===== config.mk =====
export PLATFORM = asap7
export DESIGN_NAME = fetch_queue
export DESIGN_NICKNAME = d
export VERILOG_FILES = /design/src/rtl/fetch_queue_pkg.sv /design/src/rtl/fetch_queue_fifo.sv /design/src/rtl/fetch_queue.sv
export SDC_FILE = /design/constraint.sdc
export NUM_CORES = 1
export LEC_CHECK = 0
export ABC_CLOCK_PERIOD_IN_PS = 1810
export BUFFER_PORTS_ARGS = -buffer_cell BUFx3_ASAP7_75t_R
export CAP_MARGIN = 30
export CORE_MARGIN = 1
export CORE_UTILIZATION = 35
export CORNER = WC
export DETAILED_ROUTE_END_ITERATION = 12
export PLACE_DENSITY_LB_ADDON = 0.2
export SYNTH_ARGS = -nofsm -noshare
export SYNTH_HDL_FRONTEND = slang
export SYNTH_SLANG_ARGS = --single-unit

===== constraint.sdc =====
# times in ps, capacitances in fF
create_clock -name clk -period 1810 [get_ports clk]
set_input_delay 362 -clock clk [delete_from_list [all_inputs] [get_ports clk]]
set_output_delay 362 -clock clk [all_outputs]
set_load 1 [all_outputs]

===== src/rtl/fetch_queue_pkg.sv =====
// Shared types and constants for the fetch stage.
// Optional build macro used by this slice: FETCH_PERF_EN (performance counters).
package fetch_queue_pkg;

    localparam int XLEN_DEF    = 32;
    localparam int ILEN_DEF    = 32;
    localparam int INSTR_BYTES = 4;

    // One decoded-side queue entry: the fetch PC and the word returned for it.
    typedef struct packed {
        logic [XLEN_DEF-1:0] pc;
        logic [ILEN_DEF-1:0] instr;
    } fetch_entry_t;

    // Saturating 32-bit increment for event counters.
    function automatic logic [31:0] sat_inc32(input logic [31:0] value, input logic en);
        logic [31:0] result;
        if (en && (value != 32'hFFFF_FFFF)) begin
            result = value + 32'd1;
        end else begin
            result = value;
        end
        return result;
    endfunction

endpackage


===== src/rtl/fetch_queue_fifo.sv =====
// Synchronous FIFO with a flush input that empties it in one cycle.
// A flush takes priority over any push or pop in the same cycle.
// data_o reads zero while the FIFO is empty so stale contents never leak out.
module fetch_fifo #(
    parameter int WIDTH = 32,
    parameter int DEPTH = 4,
    parameter int CW    = $clog2(DEPTH + 1)
) (
    input  logic             clk,
    input  logic             rst,
    input  logic             flush_i,
    input  logic             push_i,
    input  logic [WIDTH-1:0] data_i,
    input  logic             pop_i,
    output logic [WIDTH-1:0] data_o,
    output logic [CW-1:0]    count_o
);

    localparam int            AW     = $clog2(DEPTH);
    localparam logic [CW-1:0] FULL_C = CW'(DEPTH);

    logic [WIDTH-1:0] mem_r [DEPTH];
    logic [AW-1:0]    rd_ptr_r;
    logic [AW-1:0]    wr_ptr_r;
    logic [CW-1:0]    count_r;
    logic             pop_s;
    logic             push_s;

    // A pop needs data; a push needs room, which a simultaneous pop provides.
    always_comb begin
        pop_s  = pop_i && (count_r != '0);
        push_s = push_i && ((count_r != FULL_C) || pop_s);
    end

    // Pointer and occupancy bookkeeping.
    always_ff @(posedge clk or posedge rst) begin
        if (rst) begin
            rd_ptr_r <= '0;
            wr_ptr_r <= '0;
            count_r  <= '0;
        end else if (flush_i) begin
            rd_ptr_r <= '0;
            wr_ptr_r <= '0;
            count_r  <= '0;
        end else begin
            if (push_s) begin
                wr_ptr_r <= wr_ptr_r + AW'(1);
            end else begin
                wr_ptr_r <= wr_ptr_r;
            end
            if (pop_s) begin
                rd_ptr_r <= rd_ptr_r + AW'(1);
            end else begin
                rd_ptr_r <= rd_ptr_r;
            end
            case ({push_s, pop_s})
                2'b10:   count_r <= count_r + CW'(1);
                2'b01:   count_r <= count_r - CW'(1);
                default: count_r <= count_r;
            endcase
        end
    end

    // Storage array; contents are qualified by count_r so it needs no reset.
    always_ff @(posedge clk) begin
        if (push_s && !flush_i) begin
            mem_r[wr_ptr_r] <= data_i;
        end
    end

    // Head read, forced to zero when nothing is held.
    always_comb begin
        if (count_r != '0) begin
            data_o = mem_r[rd_ptr_r];
        end else begin
            data_o = '0;
        end
    end

    assign count_o = count_r;

endmodule


===== src/rtl/fetch_queue.sv =====
// Fetch stage: sequential PC generation, credit-limited imem requests,
// in-order response buffering toward decode, and branch redirect flushing.
// Optional build macro: FETCH_PERF_EN adds saturating perf counters
// perf_stall_o, perf_flush_o and perf_drop_o.
module fetch_queue
    import fetch_queue_pkg::*;
#(
    parameter int               XLEN     = XLEN_DEF,
    parameter int               ILEN     = ILEN_DEF,
    parameter int               DEPTH    = 4,
    parameter logic [XLEN-1:0]  RESET_PC = '0
) (
    input  logic            clk,
    input  logic            rst,
    output logic            imem_req_valid_o,
    input  logic            imem_req_ready_i,
    output logic [XLEN-1:0] imem_req_addr_o,
    input  logic            imem_rsp_valid_i,
    input  logic [ILEN-1:0] imem_rsp_data_i,
    output logic            valid_o,
    input  logic            ready_i,
    output logic [XLEN-1:0] pc_o,
    output logic [ILEN-1:0] instr_o,
    input  logic            branch_taken_i,
    input  logic [XLEN-1:0] branch_addr_i
`ifdef FETCH_PERF_EN
    ,
    output logic [31:0]     perf_stall_o,
    output logic [31:0]     perf_flush_o,
    output logic [31:0]     perf_drop_o
`endif
);

    localparam int            CW      = $clog2(DEPTH + 1);
    localparam logic [CW-1:0] DEPTH_C = CW'(DEPTH);

    logic [XLEN-1:0]      fetch_pc_r;
    logic [CW-1:0]        discard_r;
    logic [CW-1:0]        count_s;
    logic [CW-1:0]        inflight_s;
    logic [CW:0]          used_s;
    logic                 req_valid_s;
    logic                 req_fire_s;
    logic                 push_s;
    logic                 pop_s;
    logic [XLEN-1:0]      target_s;
    logic [XLEN-1:0]      rsp_pc_s;
    logic [XLEN+ILEN-1:0] head_s;

    // Credit check: queued entries plus live (non-discarded) requests must stay
    // below DEPTH. The in-flight PC FIFO also tracks discarded requests, so the
    // total in flight is capped at DEPTH as well to keep that FIFO from overflowing.
    always_comb begin
        used_s      = {1'b0, count_s} + {1'b0, inflight_s} - {1'b0, discard_r};
        req_valid_s = !rst && !branch_taken_i
                      && (used_s < {1'b0, DEPTH_C})
                      && (inflight_s < DEPTH_C);
        req_fire_s  = req_valid_s && imem_req_ready_i;
        push_s      = imem_rsp_valid_i && (discard_r == '0);
        pop_s       = valid_o && ready_i;
        target_s    = branch_addr_i & ~XLEN'(3);
    end

    // Next fetch address: redirect wins, otherwise advance on each accepted request.
    always_ff @(posedge clk or posedge rst) begin
        if (rst) begin
            fetch_pc_r <= RESET_PC;
        end else if (branch_taken_i) begin
            fetch_pc_r <= target_s;
        end else if (req_fire_s) begin
            fetch_pc_r <= fetch_pc_r + XLEN'(INSTR_BYTES);
        end else begin
            fetch_pc_r <= fetch_pc_r;
        end
    end

    // Number of responses still to arrive that belong to a flushed path.
    always_ff @(posedge clk or posedge rst) begin
        if (rst) begin
            discard_r <= '0;
        end else if (branch_taken_i) begin
            discard_r <= inflight_s - CW'(imem_rsp_valid_i);
        end else if (imem_rsp_valid_i && (discard_r != '0)) begin
            discard_r <= discard_r - CW'(1);
        end else begin
            discard_r <= discard_r;
        end
    end

    // PCs of outstanding requests, popped by every response (kept or dropped);
    // its occupancy is the in-flight count.
    fetch_fifo #(
        .WIDTH (XLEN),
        .DEPTH (DEPTH)
    ) u_pc_fifo (
        .clk     (clk),
        .rst     (rst),
        .flush_i (1'b0),
        .push_i  (req_fire_s),
        .data_i  (fetch_pc_r),
        .pop_i   (imem_rsp_valid_i),
        .data_o  (rsp_pc_s),
        .count_o (inflight_s)
    );

    // Entry queue toward decode; a redirect empties it and ignores that cycle's push/pop.
    fetch_fifo #(
        .WIDTH (XLEN + ILEN),
        .DEPTH (DEPTH)
    ) u_entry_fifo (
        .clk     (clk),
        .rst     (rst),
        .flush_i (branch_taken_i),
        .push_i  (push_s),
        .data_i  ({rsp_pc_s, imem_rsp_data_i}),
        .pop_i   (pop_s),
        .data_o  (head_s),
        .count_o (count_s)
    );

    assign imem_req_valid_o = req_valid_s;
    assign imem_req_addr_o  = fetch_pc_r;
    assign valid_o          = (count_s != '0);
    assign pc_o             = head_s[XLEN+ILEN-1:ILEN];
    assign instr_o          = head_s[ILEN-1:0];

`ifdef FETCH_PERF_EN
    logic [31:0] perf_stall_r;
    logic [31:0] perf_flush_r;
    logic [31:0] perf_drop_r;

    // Saturating event counters: stalled requests, redirects, dropped responses.
    always_ff @(posedge clk or posedge rst) begin
        if (rst) begin
            perf_stall_r <= 32'd0;
            perf_flush_r <= 32'd0;
            perf_drop_r  <= 32'd0;
        end else begin
            perf_stall_r <= sat_inc32(perf_stall_r, req_valid_s && !imem_req_ready_i);
            perf_flush_r <= sat_inc32(perf_flush_r, branch_taken_i);
            perf_drop_r  <= sat_inc32(perf_drop_r,
                                      imem_rsp_valid_i && ((discard_r != '0) || branch_taken_i));
        end
    end

    assign perf_stall_o = perf_stall_r;
    assign perf_flush_o = perf_flush_r;
    assign perf_drop_o  = perf_drop_r;
`endif

endmodule

; Yosys cells after proc, flatten, opt, wreduce, memory -nomap -nowiden
; Memory sizes are Yosys's and may differ from the RTL's.
; Index checks and enable logic that the tools add are counted.
; Widths: inputs -> output; s select.
[word_totals]
register_bits = 49
latchBits = 0
ram_bits = 384
romBits = 0
out_inout_bits = 98
mem_count = 2
[mem_list]
columns = memory, depth, word_bits, read_ports, rd_ports_with_merged_regs, write_ports, line
row1 = u_entry_fifo.mem_r, 4, 64, 1, 0, 1, fetch_queue_fifo.sv:22  ; logic [WIDTH-1:0] mem_r [DEPTH];
row2 = u_pc_fifo.mem_r, 4, 32, 1, 0, 1, fetch_queue_fifo.sv:22
[classes]
n_addsub = 13
multipliers = 0
n_div = 0
magnitude_cmp = 2
n_eq_ne = 6
n_shift = 0
mux = 17
n_bitwise = 0
reduce_logical = 26
[ops]
columns = cell, n
row1 = $mux 32, 3
row2 = $mux 64, 1
row3 = $add 32x3->32 const B, 1
row4 = $logic_and 1x1->1, 12
row5 = $pmux 3 s2, 2
row6 = $reduce_bool 3->1, 4
row7 = $reduce_bool 2->1, 5
row8 = $mux 3, 3
row9 = $sub 3x1->3 const B, 3
row10 = $add 2x1->2 const B, 4
row11 = $mux 2, 4
row12 = $add 3x1->3 const B, 2
row13 = $ne 3x3->1 const B, 2
row14 = $add 3x3->4, 1
row15 = $eq 2x1->1 const B, 2
row16 = $eq 2x2->1 const B, 2
row17 = $lt 4x3->1 const B, 1
row18 = $mux 1, 4
row19 = $sub 4x3->4, 1
row20 = $logic_not 3->1, 1
row21 = $lt 3x3->1 const B, 1
row22 = $sub 3x1->3, 1
row23 = $logic_not 1->1, 2
row24 = $logic_or 1x1->1, 2

; Depth between registers and ports, before layout
; Gate-level depths: netlist (run 1).
[depth]
ltp_word = 9
ltp_mapped = 11

; Hierarchy
; A second synthesis (run 1) with hierarchy kept.
[unflattened]
cells_unflattened = 2569
area_unflattened_um2 = 315.876
[by_module_without_submodules]
columns = module, instances, cells_per_inst, area_per_inst_um2
row1 = fetch_fifo at u_entry_fifo, 1, 1478, 183.737
row2 = fetch_fifo at u_pc_fifo, 1, 797, 95.732
row3 = fetch_queue, 1, 294, 36.406

; Least setup slack after synthesis (run 1)
; No wires, ideal clock.
[synth_path]
path_kind = flip-flop to output port
from = register discard_r[1]
to = output port imem_req_valid_o
arrival_time_ps = 460.0
path_slack_ps = 988.0
path_stages_with_launch = 9
path_buffers = 0
path_cell_list = DFFASRHQNx1 > INVx1 > FAx1 > AOI21x1 > OA21x2 > XNOR2x2 > AOI21x1 > OA22x2 > NOR2x1
[synth_between]
elab_chain_len = 4
[synth_lines]
columns = element, line
row1 = from (decl), fetch_queue.sv:38  ; logic [CW-1:0] discard_r;
row2 = from (signal assigned), fetch_queue.sv:82  ; discard_r <= inflight_s - CW'(imem_rsp_valid_i);
row3 = from (signal assigned), fetch_queue.sv:84  ; discard_r <= discard_r - CW'(1);
row4 = from (signal assigned), fetch_queue.sv:86  ; discard_r <= discard_r;
row5 = $sub 4x3->4, fetch_queue.sv:54  ; used_s = {1'b0, count_s} + {1'b0, inflight_s} - {1'b0, discard_r};
row6 = $lt 4x3->1, fetch_queue.sv:56  ; && (used_s < {1'b0, DEPTH_C})
row7 = $logic_and 1x1->1, fetch_queue.sv:56
row8 = $logic_and 1x1->1, fetch_queue.sv:57  ; && (inflight_s < DEPTH_C);
row9 = to (decl), fetch_queue.sv:15  ; output logic imem_req_valid_o,
; Every way passes these cells.

; Worst setup path in the final report (run 1)
[layout_path]
from = register u_entry_fifo.count_r[1], in the netlist u_entry_fifo.count_o[1]
to = output port imem_req_valid_o
[layout_between]
elab_chain_len = 5
[layout_lines]
columns = element, line
row1 = from (decl), fetch_queue_fifo.sv:25  ; logic [CW-1:0] count_r;
row2 = from (signal assigned), fetch_queue_fifo.sv:57  ; 2'b10: count_r <= count_r + CW'(1);
row3 = from (signal assigned), fetch_queue_fifo.sv:58  ; 2'b01: count_r <= count_r - CW'(1);
row4 = from (signal assigned), fetch_queue_fifo.sv:59  ; default: count_r <= count_r;
row5 = $add 3x3->4, fetch_queue.sv:54
row6 = $sub 4x3->4, fetch_queue.sv:54
row7 = $lt 4x3->1, fetch_queue.sv:56
row8 = $logic_and 1x1->1, fetch_queue.sv:56
row9 = $logic_and 1x1->1, fetch_queue.sv:57
; Every way passes these cells.

==> impl_metrics.py, run 1 <==
metrics = {
    "outcome": {
        "run_status": "finished clean",
    },
    "worst_setup_path": {
        "timing.critical_path.buf_inv": 1,
        "cp_common_cell": "AOI21x1",
        "required_ps": 1448,
        "end_kind": "output pin",
        "crit_family": "adder cells",
        "start_kind": "flip-flop",
        "cpMaxStageDelayCell": "FAx1",
        "path_class": "flip-flop to output pin",
        "arrival_ps": 727,
        "max_stage_delay_ps": 182,
        "path_cells": "FAx1 > AOI21x1 > OA21x2 > XNOR2x2 > AOI21x1 > OA22x2 > NOR2x1 > BUFx3",
        "path_max_fanout": 9,
    },
    "sta": {
        "min_period_ps": 1089,
        "worst_pin_slew_ps": 300,
        "period_share": 0.602,
        "hold-worst-slack_ps": 96.2,
        "fmax_ghz": 0.918,
        "clock_skew_ps": 14.0,
        "relSlewSlack": 0.0610,
        "grt_setup_unrepaired": "false",
        "setup_tns_ps": 0,
        "finalHoldViolCount": 0,
        "setup-violations-final": 0,
        "slew_viol_final": 0,
    },
    "clock_network": {
        "cts.repair.resized": 0,
        "clkSlewWorstSetupHoldPaths_ps": 24,
        "htreeDepth": 1,
        "clkSinkCount": 415,
        "root_buffer": "BUFx8",
        "cts_tree": "done",
        "clock_latency_ps": 137,
        "clockBufferDepth": 3,
        "numCtsBuffers": 25,
        "hold_buffers": 0,
        "post-cts-setup-buffers": 0,
    },
    "routing": {
        "drt_iter0_drc": 440,
        "dr_wl_m3_mm": 2.72,
        "vias_per_cell": 7.13,
        "detail_route.wl_per_cell_um": 2.24,
        "drt_pre_antenna_iters": 4,
        "routed_wl_mm": 5.92,
        "wl_m4_um": 422,
        "vias": 18826,
        "drc": 0,
        "wl_m2_mm": 2.64,
        "final_antenna_net_count": 0,
    },
    "pwr": {
        "irDropWorstVdd_v": 0.000969,
        "cellPowerDensity_nw_per_um2": 2950,
        "cellLeakagePower_nw": 3660,
    },
    "synth": {
        "avgSynthCellArea_um2": 0.126,
        "synth_area_leader_cell": "DFFHQNx1",
        "ys.flop_type": "DFFHQNx1",
        "yosys_warnings": 1,
        "ys_seq_elements": 415,
        "synth_common_cells": "DFFHQNx1, NAND2x1, AO21x1, NOR2x1, INVx1",
        "synthCells": 2273,
        "synth_area_leaders": "DFFHQNx1, NAND2x1, AO21x1",
        "syn_area_um2": 287,
        "synth_top_area_share": 0.374,
        "synth_async_sr_flop_share": 0.113,
        "yosysSeqAreaShare": 0.436,
        "synth.distinct_cells": 36,
        "yosysMostFrequentCell": "DFFHQNx1",
    },
    "place": {
        "dp_cells": 2594,
        "gp_congestion": 0.535,
        "numPortBuffers": 161,
        "dp_hpwl_mm": 3.66,
    },
    "floorplanning": {
        "start_util": 0.355,
        "ios": 168,
        "coreArea_um2": 810,
        "die_area_um2": 939,
        "core.rowCount": 105,
        "die_x_um": 30.6,
        "fp.dieH_um": 30.6,
    },
    "cells_and_area": {
        "fillerInstances": 3833,
        "antenna-diode-count": 0,
        "drive_above_1_share": 0.293,
        "finalNonFillerCells": 2639,
        "syn2layout_area_growth_pct": 8.49,
        "nets": 2430,
    },
    "grt": {
        "grt-ovfl-total": 0,
        "grtUsageTotal": 0.0740,
        "grt_pass1_vias": 17137,
        "grt_pass1_wl_mm": 9.07,
        "grt_max_degree": 91,
    },
    "run": {
        "cap_violations": 0,
    },
    "hold_path": {
        "min_path_type": "flip-flop to flip-flop",
    },
}
[where the power goes]
part / switching, mW / total (mW) / internal (mW)
Combinational: 0.146 / 0.340 / 0.192
Clock: 0.0764 / 0.171 / 0.0948
Sequential: 0.0578 / 0.408 / 0.349
[flip-flops by register name, indices dropped and copies added (netlist names)]
name and cells:
discard_r 3, u_entry_fifo.mem_r 248, u_pc_fifo.mem_r 120, u_entry_fifo.count_o 3
u_entry_fifo.rd_ptr_r 2, u_entry_fifo.wr_ptr_r 2, u_pc_fifo.wr_ptr_r 2, u_pc_fifo.rd_ptr_r 2
u_pc_fifo.count_o 3, imem_req_addr_o 30
[area by class of cell]
| class | count | area [um^2] | share of cell area |
|---|---|---|---|
| clock buffer | 38 | 10.3 | 0.0330 |
| clock inverter | 7 | 0.583 | 0.00187 |
| inverter | 247 | 10.9 | 0.0349 |
| multi-input combinational | 1431 | 138 | 0.443 |
| sequential | 415 | 125 | 0.402 |
| tap | 263 | 7.67 | 0.0246 |
| tie | 51 | 2.23 | 0.00716 |
| timing repair buffer | 187 | 16.7 | 0.0535 |
[layer usage]
metal / global-route usage / up-vias / share of wire
M7: 0 / - / 0
M2: 0.186 / 10355 / 0.45
M6: 0 / 0 / 0
M1: - / 7608 / -
M5: 0.0114 / 0 / 0.023
M4: 0.0170 / 113 / 0.071
M3: 0.146 / 750 / 0.46
[placed cells by master, fill, tap and decap left out, types with 10 or more instances in the layout]
| master | instances |
|---|---|
| OA21x2 | 219 |
| OAI21x1 | 10 |
| AO32x1 | 13 |
| BUFx16f | 22 |
| BUFx3 | 166 |
| AND3x1 | 15 |
| OR3x1 | 22 |
| INVx1 | 243 |
| DFFHQNx1 | 368 |
| DFFASRHQNx1 | 47 |
| OR4x1 | 14 |
| BUFx2 | 10 |
| TIEHIx1 | 47 |
| NOR2x1 | 260 |
| XNOR2x2 | 14 |
| AO21x1 | 290 |
| OA211x2 | 193 |
| AND2x2 | 16 |
| NAND2x1 | 315 |
[cells by family after synthesis]
kind of cell | synth area share
AOI/OAI and AO/OA | 0.267
and+or+nand+nor | 0.204
buffers and inverters | 0.0831
DFF | 0.436
xor gates and xnor gates | 0.00899
adders and majority gates | 0.00142
other | 0.000305
[worst paths after layout]
kind	start	to	slack [ps]	cells after the start
max	u_entry_fifo.count_o[1]$_DFFE_PP0P_	imem_req_valid_o	721	8
min	u_pc_fifo.count_o[2]$_DFFE_PP0P_	u_pc_fifo.count_o[2]$_DFFE_PP0P_	96	1
max reg2reg	discard_r[2]$_DFFE_PP0P_	u_pc_fifo.mem_r[0][28]$_DFFE_PP_	914	8
min reg2reg	u_pc_fifo.count_o[2]$_DFFE_PP0P_	u_pc_fifo.count_o[2]$_DFFE_PP0P_	96	1
max in group asynchronous	rst	u_entry_fifo.wr_ptr_r[0]$_DFFE_PP0P_	1367	3
min in group asynchronous	rst	imem_req_addr_o[14]$_DFFE_PP0P_	255	2
[through the flow]
step                power (mW)  utilization  setup slack [ps]  instance area [um^2]
finish                   0.919        0.385               721                   311
global route             0.955        0.385               691                   311
floorplan                0.711            -               988                   289
detailed placement       0.756        0.371               798                   301
global placement         0.751        0.371               807                   301
CTS                      0.926        0.385               718                   311
No activity file was read; power rests on OpenSTA's default activity.
==> run 2, diff against run 1 <==
--- a/config.mk
+++ b/config.mk
@@ -5,7 +5,7 @@
 export SDC_FILE = /design/constraint.sdc
 export NUM_CORES = 1
 export LEC_CHECK = 0
-export ABC_CLOCK_PERIOD_IN_PS = 1810
+export ABC_CLOCK_PERIOD_IN_PS = 1002
 export BUFFER_PORTS_ARGS = -buffer_cell BUFx3_ASAP7_75t_R
 export CAP_MARGIN = 30
 export CORE_MARGIN = 1
==> constraint.sdc (replaced) <==
# times in ps, capacitances in fF
create_clock -name clk -period 1002 [get_ports clk]
set_input_delay 200.4 -clock clk [delete_from_list [all_inputs] [get_ports clk]]
set_output_delay 200.4 -clock clk [all_outputs]
set_load 1 [all_outputs]
==> run 2 against run 1 <==
Net effect: final cell count up 0.19%; die area stayed put; register-to-register slack got worse by 710 ps; largest power group unchanged; worst setup slack lost 640 ps.
==> impl_metrics.py, run 2 (synthesis results as in run 1) <==
metrics = {
    "routing": {
        "detail_route.wl_per_cell_um": 2.23,
        "dr_wl_m3_mm": 2.76,
        "drt_iter0_drc": 402,
        "drc": 0,
        "vias_per_cell": 7.11,
        "vias": 18798,
        "final_antenna_net_count": 0,
        "routed_wl_mm": 5.90,
        "wl_m4_um": 385,
        "drt_pre_antenna_iters": 4,
        "wl_m2_mm": 2.63,
    },
    "sta": {
        "grt_setup_unrepaired": "false",
        "fmax_ghz": 1.08,
        "setup_tns_ps": 0,
        "slew_viol_final": 0,
        "period_share": 0.920,
        "clock_skew_ps": 16.9,
        "worst_pin_slew_ps": 319,
        "layout_setup_ws_ps": 80.2,
        "setup-violations-final": 0,
        "min_period_ps": 922,
        "relSlewSlack": 0.00236,
        "finalHoldViolCount": 0,
    },
    "cells_and_area": {
        "final_util": 0.385,
        "syn2layout_area_growth_pct": 8.53,
        "postLayoutCellArea_um2": 312,
        "nets": 2435,
        "multi_input_area_um2": 138,
        "ff_latch_area_um2": 125,
        "final_cell_mix": "DFFHQNx1, NAND2x1, AO21x1",
        "finalNonFillerCells": 2644,
        "mostFrequentLayoutCell": "DFFHQNx1",
        "antenna-diode-count": 0,
        "drive_above_1_share": 0.294,
        "fillerInstances": 3925,
        "top_register": "u_entry_fifo.mem_r",
        "largest_register_ffs": 248,
    },
    "clock_network": {
        "post-cts-setup-buffers": 0,
        "clkSlewWorstSetupHoldPaths_ps": 24,
        "root_buffer": "BUFx8",
        "cts.repair.resized": 0,
        "htreeDepth": 1,
        "clock_latency_ps": 140,
        "clockBufferDepth": 3,
        "hold_buffers": 0,
        "clkSinkCount": 415,
        "cts_tree": "done",
        "numCtsBuffers": 25,
    },
    "floorplanning": {
        "die_x_um": 30.6,
        "fp.dieH_um": 30.6,
        "start_util": 0.355,
        "die_area_um2": 939,
        "coreArea_um2": 810,
        "ios": 168,
        "core.rowCount": 105,
    },
    "pwr": {
        "irDropWorstVdd_v": 0.00272,
        "cellPowerDensity_nw_per_um2": 5270,
        "cellLeakagePower_nw": 3670,
    },
    "grt": {
        "grtUsageTotal": 0.0739,
        "grt_max_degree": 97,
        "top_usage_layer": "M2",
        "grt_pass1_wl_mm": 9.06,
        "grt_pass1_vias": 17122,
        "use_m3": 0.148,
        "grt_util_m2": 0.185,
        "grt-ovfl-total": 0,
        "grt_use_m4": 0.0154,
    },
    "worst_setup_path": {
        "path_max_fanout": 9,
        "path_class": "flip-flop to output pin",
        "arrival_ps": 721,
        "required_ps": 802,
        "start_kind": "flip-flop",
        "end_kind": "output pin",
    },
    "place": {
        "place_area_um2": 301,
        "numPortBuffers": 161,
        "gp_congestion": 0.529,
        "pre_cts_ws_ps": 213,
        "dp_hpwl_mm": 3.68,
        "dp_cells": 2599,
    },
    "hold_path": {
        "min_path_type": "input port to flip-flop",
    },
    "outcome": {
        "run_status": "finished clean",
    },
    "run": {
        "cap_violations": 0,
    },
}
==> run 2: final cells by class <==
type	count	share of cell area
Timing Repair Buffer	192	0.0557
Tie cell	51	0.00716
Clock buffer	37	0.0300
Sequential cell	415	0.402
Multi-Input combinational cell	1431	0.443
Clock inverter	8	0.00299
Inverter	247	0.0349
Tap cell	263	0.0246
==> run 2: routing by layer <==
layer	part of all wire	vias to the layer above
M4	0.065	105
M2	0.45	10385
M3	0.47	690
M6	0	0
M7	0	-
M5	0.020	0
M1	-	7618
==> run 2: through the flow <==
stage          hold WS (ps)  power [mW]
5_1_grt                79.2        1.71
3_3_place_gp           97.5        1.36
3_5_place_dp           96.9        1.36
2_1_floorplan          91.7        1.28
6_report               88.9        1.64
4_1_cts                79.5        1.65
==> run 2: path summary, 6_finish.rpt <==
path / start / to / slack (ps) / depth (start not counted)
max: u_entry_fifo.count_o[1]$_DFFE_PP0P_ / imem_req_valid_o / 80 / 8
min: imem_rsp_valid_i / discard_r[0]$_DFFE_PP0P_ / 89 / 2
max reg2reg: discard_r[2]$_DFFE_PP0P_ / u_pc_fifo.mem_r[0][4]$_DFFE_PP_ / 205 / 9
min reg2reg: u_pc_fifo.mem_r[1][15]$_DFFE_PP_ / u_pc_fifo.mem_r[1][15]$_DFFE_PP_ / 97 / 2
max in group asynchronous: rst / u_entry_fifo.wr_ptr_r[1]$_DFFE_PP0P_ / 708 / 3
min in group asynchronous: rst / imem_req_addr_o[13]$_DFFE_PP0P_ / 108 / 2
==> run 2: report_power, final <==
part	leakage [nW]	switching [mW]	internal [mW]
Clock	211	0.137	0.155
Combinational	2150	0.264	0.347
Sequential	1310	0.104	0.630
==> run 2: critical path: stages (launching register included) <==
cell and delay, ps:
DFFASRHQNx1 143, FAx1 180, AOI21x1 46, OA21x2 51, XNOR2x2 57, AOI21x1 17, OA22x2 40, NOR2x1 19
BUFx3 32
==> run 3, diff against run 2 <==
--- a/config.mk
+++ b/config.mk
@@ -11,8 +11,10 @@
 export CORE_MARGIN = 1
 export CORE_UTILIZATION = 35
 export CORNER = WC
+export CTS_CLUSTER_DIAMETER = 50
 export DETAILED_ROUTE_END_ITERATION = 12
 export PLACE_DENSITY_LB_ADDON = 0.2
+export RECOVER_POWER = 50
 export SYNTH_ARGS = -nofsm -noshare
 export SYNTH_HDL_FRONTEND = slang
 export SYNTH_SLANG_ARGS = --single-unit
==> run 3 against run 2 <==
Net effect: the flow now finishes with violations (slew limit); combinational power barely moved; fmax fell by 0.18%; highest routed layer unchanged; largest cell class unchanged; sequential share of layout area rose by 0.11 points.
==> impl_metrics.py, run 3 (synthesis results as in run 1) <==
metrics = {
    "clock_network": {
        "cts.repair.resized": 0,
        "clkSlewWorstSetupHoldPaths_ps": 25,
        "clockBufferDepth": 3,
        "cts_tree": "done",
        "htreeDepth": 1,
        "root_buffer": "BUFx8",
        "hold_buffers": 0,
        "clock_latency_ps": 140,
        "post-cts-setup-buffers": 0,
        "numCtsBuffers": 25,
        "clkSinkCount": 415,
    },
    "cells_and_area": {
        "mostFrequentLayoutCell": "DFFHQNx1",
        "largest_register_ffs": 248,
        "nets": 2435,
        "drive_above_1_share": 0.294,
        "antenna-diode-count": 0,
        "final_util": 0.384,
        "top_register": "u_entry_fifo.mem_r",
        "syn2layout_area_growth_pct": 8.24,
        "final_cell_mix": "DFFHQNx1, NAND2x1, AO21x1",
        "finalNonFillerCells": 2644,
        "fillerInstances": 3936,
    },
    "place": {
        "dp_hpwl_mm": 3.68,
        "pre_cts_ws_ps": 213,
        "gp_congestion": 0.529,
        "dp_cells": 2599,
        "numPortBuffers": 161,
    },
    "pwr": {
        "share_comb_of_total_power": 0.374,
        "switching_share": 0.308,
        "sequentialPowerShare": 0.448,
        "cellLeakagePower_nw": 3630,
        "p_clk_frac": 0.178,
        "power.switching_uw": 505,
        "cellPowerDensity_nw_per_um2": 5280,
        "p_int_mw": 1.13,
        "irDropWorstVdd_v": 0.00272,
    },
    "floorplanning": {
        "coreArea_um2": 810,
        "fp.dieH_um": 30.6,
        "die_area_um2": 939,
        "ios": 168,
        "start_util": 0.355,
        "core.rowCount": 105,
        "die_x_um": 30.6,
    },
    "run": {
        "cap_violations": 0,
    },
    "routing": {
        "vias_per_cell": 7.12,
        "drt_pre_antenna_iters": 4,
        "drc": 0,
        "drt_iter0_drc": 385,
        "detail_route.wl_per_cell_um": 2.23,
        "final_antenna_net_count": 0,
        "vias": 18817,
        "routed_wl_mm": 5.90,
    },
    "grt": {
        "grt_pass1_vias": 17122,
        "grt_pass1_wl_mm": 9.06,
        "grt_max_degree": 97,
        "grt-ovfl-total": 0,
        "grtUsageTotal": 0.0739,
    },
    "worst_setup_path": {
        "start_kind": "flip-flop",
        "setup.worst_path.start": "u_entry_fifo.count_o[1]$_DFFE_PP0P_",
        "cp_common_cell": "AOI21x1",
        "end_kind": "output pin",
        "max_stage_delay_ps": 181,
        "path_max_fanout": 9,
        "timing.critical_path.buf_inv": 1,
        "arrival_ps": 723,
        "timing.rr.start": "discard_r[2]$_DFFE_PP0P_",
        "cpMaxStageDelayCell": "FAx1",
        "crit_family": "adder cells",
        "required_ps": 802,
        "path_cells": "FAx1 > AOI21x1 > OA21x2 > XNOR2x2 > AOI21x1 > OA22x2 > NOR2x1 > BUFx3",
        "path_class": "flip-flop to output pin",
    },
    "sta": {
        "finalHoldViolCount": 0,
        "min_period_ps": 923,
        "grt_setup_unrepaired": "false",
        "period_share": 0.922,
        "slew_viol_final": 469,
        "fmax_ghz": 1.08,
        "layout_setup_ws_ps": 78.5,
        "worst_pin_slew_ps": 634,
        "setup-violations-final": 0,
        "relSlewSlack": -0.981,
        "setup_tns_ps": 0,
        "clock_skew_ps": 16.8,
    },
    "hold_path": {
        "min_path_type": "input port to flip-flop",
        "hold_path.startpoint": "imem_rsp_valid_i",
    },
    "outcome": {
        "run_status": "complete, but fails checks",
        "violations": "slew limit",
    },
}
==> run 3: power by group through the flow <==
stage               sequential [mW]  clock, mW  combinational [mW]
finish                        0.735      0.293               0.613
global route                  0.744      0.310               0.652
CTS                           0.736      0.299               0.618
detailed placement            0.748          0               0.615
global placement              0.747          0               0.609
floorplan                     0.739          0               0.543
==> run 3: layout make-up <==
class	instances	area [um^2]	share of cell area
tie cells	51	2.23	0.00718
well taps	263	7.67	0.0247
clock buffers	37	9.35	0.0301
multi-input cells	1431	138	0.444
flip-flops and latches	415	125	0.403
repair buffers	192	16.6	0.0533
inverters	247	10.8	0.0349
clock inverters	8	0.933	0.00300
==> run 3: worst paths after layout <==
| path | endpoint | slack (ps) | depth (start not counted) |
|---|---|---|---|
| setup / recovery | imem_req_valid_o | 79 | 8 |
| max in group asynchronous | u_entry_fifo.wr_ptr_r[1]$_DFFE_PP0P_ | 609 | 3 |
| hold / removal | discard_r[0]$_DFFE_PP0P_ | 88 | 2 |
| hold reg to reg | u_pc_fifo.mem_r[1][15]$_DFFE_PP_ | 97 | 2 |
| min in group asynchronous | imem_req_addr_o[13]$_DFFE_PP0P_ | 164 | 2 |
| setup reg to reg | u_pc_fifo.mem_r[0][4]$_DFFE_PP_ | 203 | 9 |
==> run 3: stage by stage <==
| stage | hold WS (ps) | power, mW | instance area [um^2] |
|---|---|---|---|
| finish | 88.4 | 1.64 | 311 |
| global placement | 97.5 | 1.36 | 301 |
| floorplan | 91.7 | 1.28 | 289 |
| CTS | 79.5 | 1.65 | 312 |
| global route | 79.2 | 1.71 | 311 |
| detailed placement | 96.9 | 1.36 | 301 |
==> run 3: routing by layer <==
layer  global-route usage  wire length (um)
M7                      0                 0
M6                      0                 0
M5                 0.0103               121
M4                 0.0154               382
M3                  0.148              2770
M2                  0.185              2630
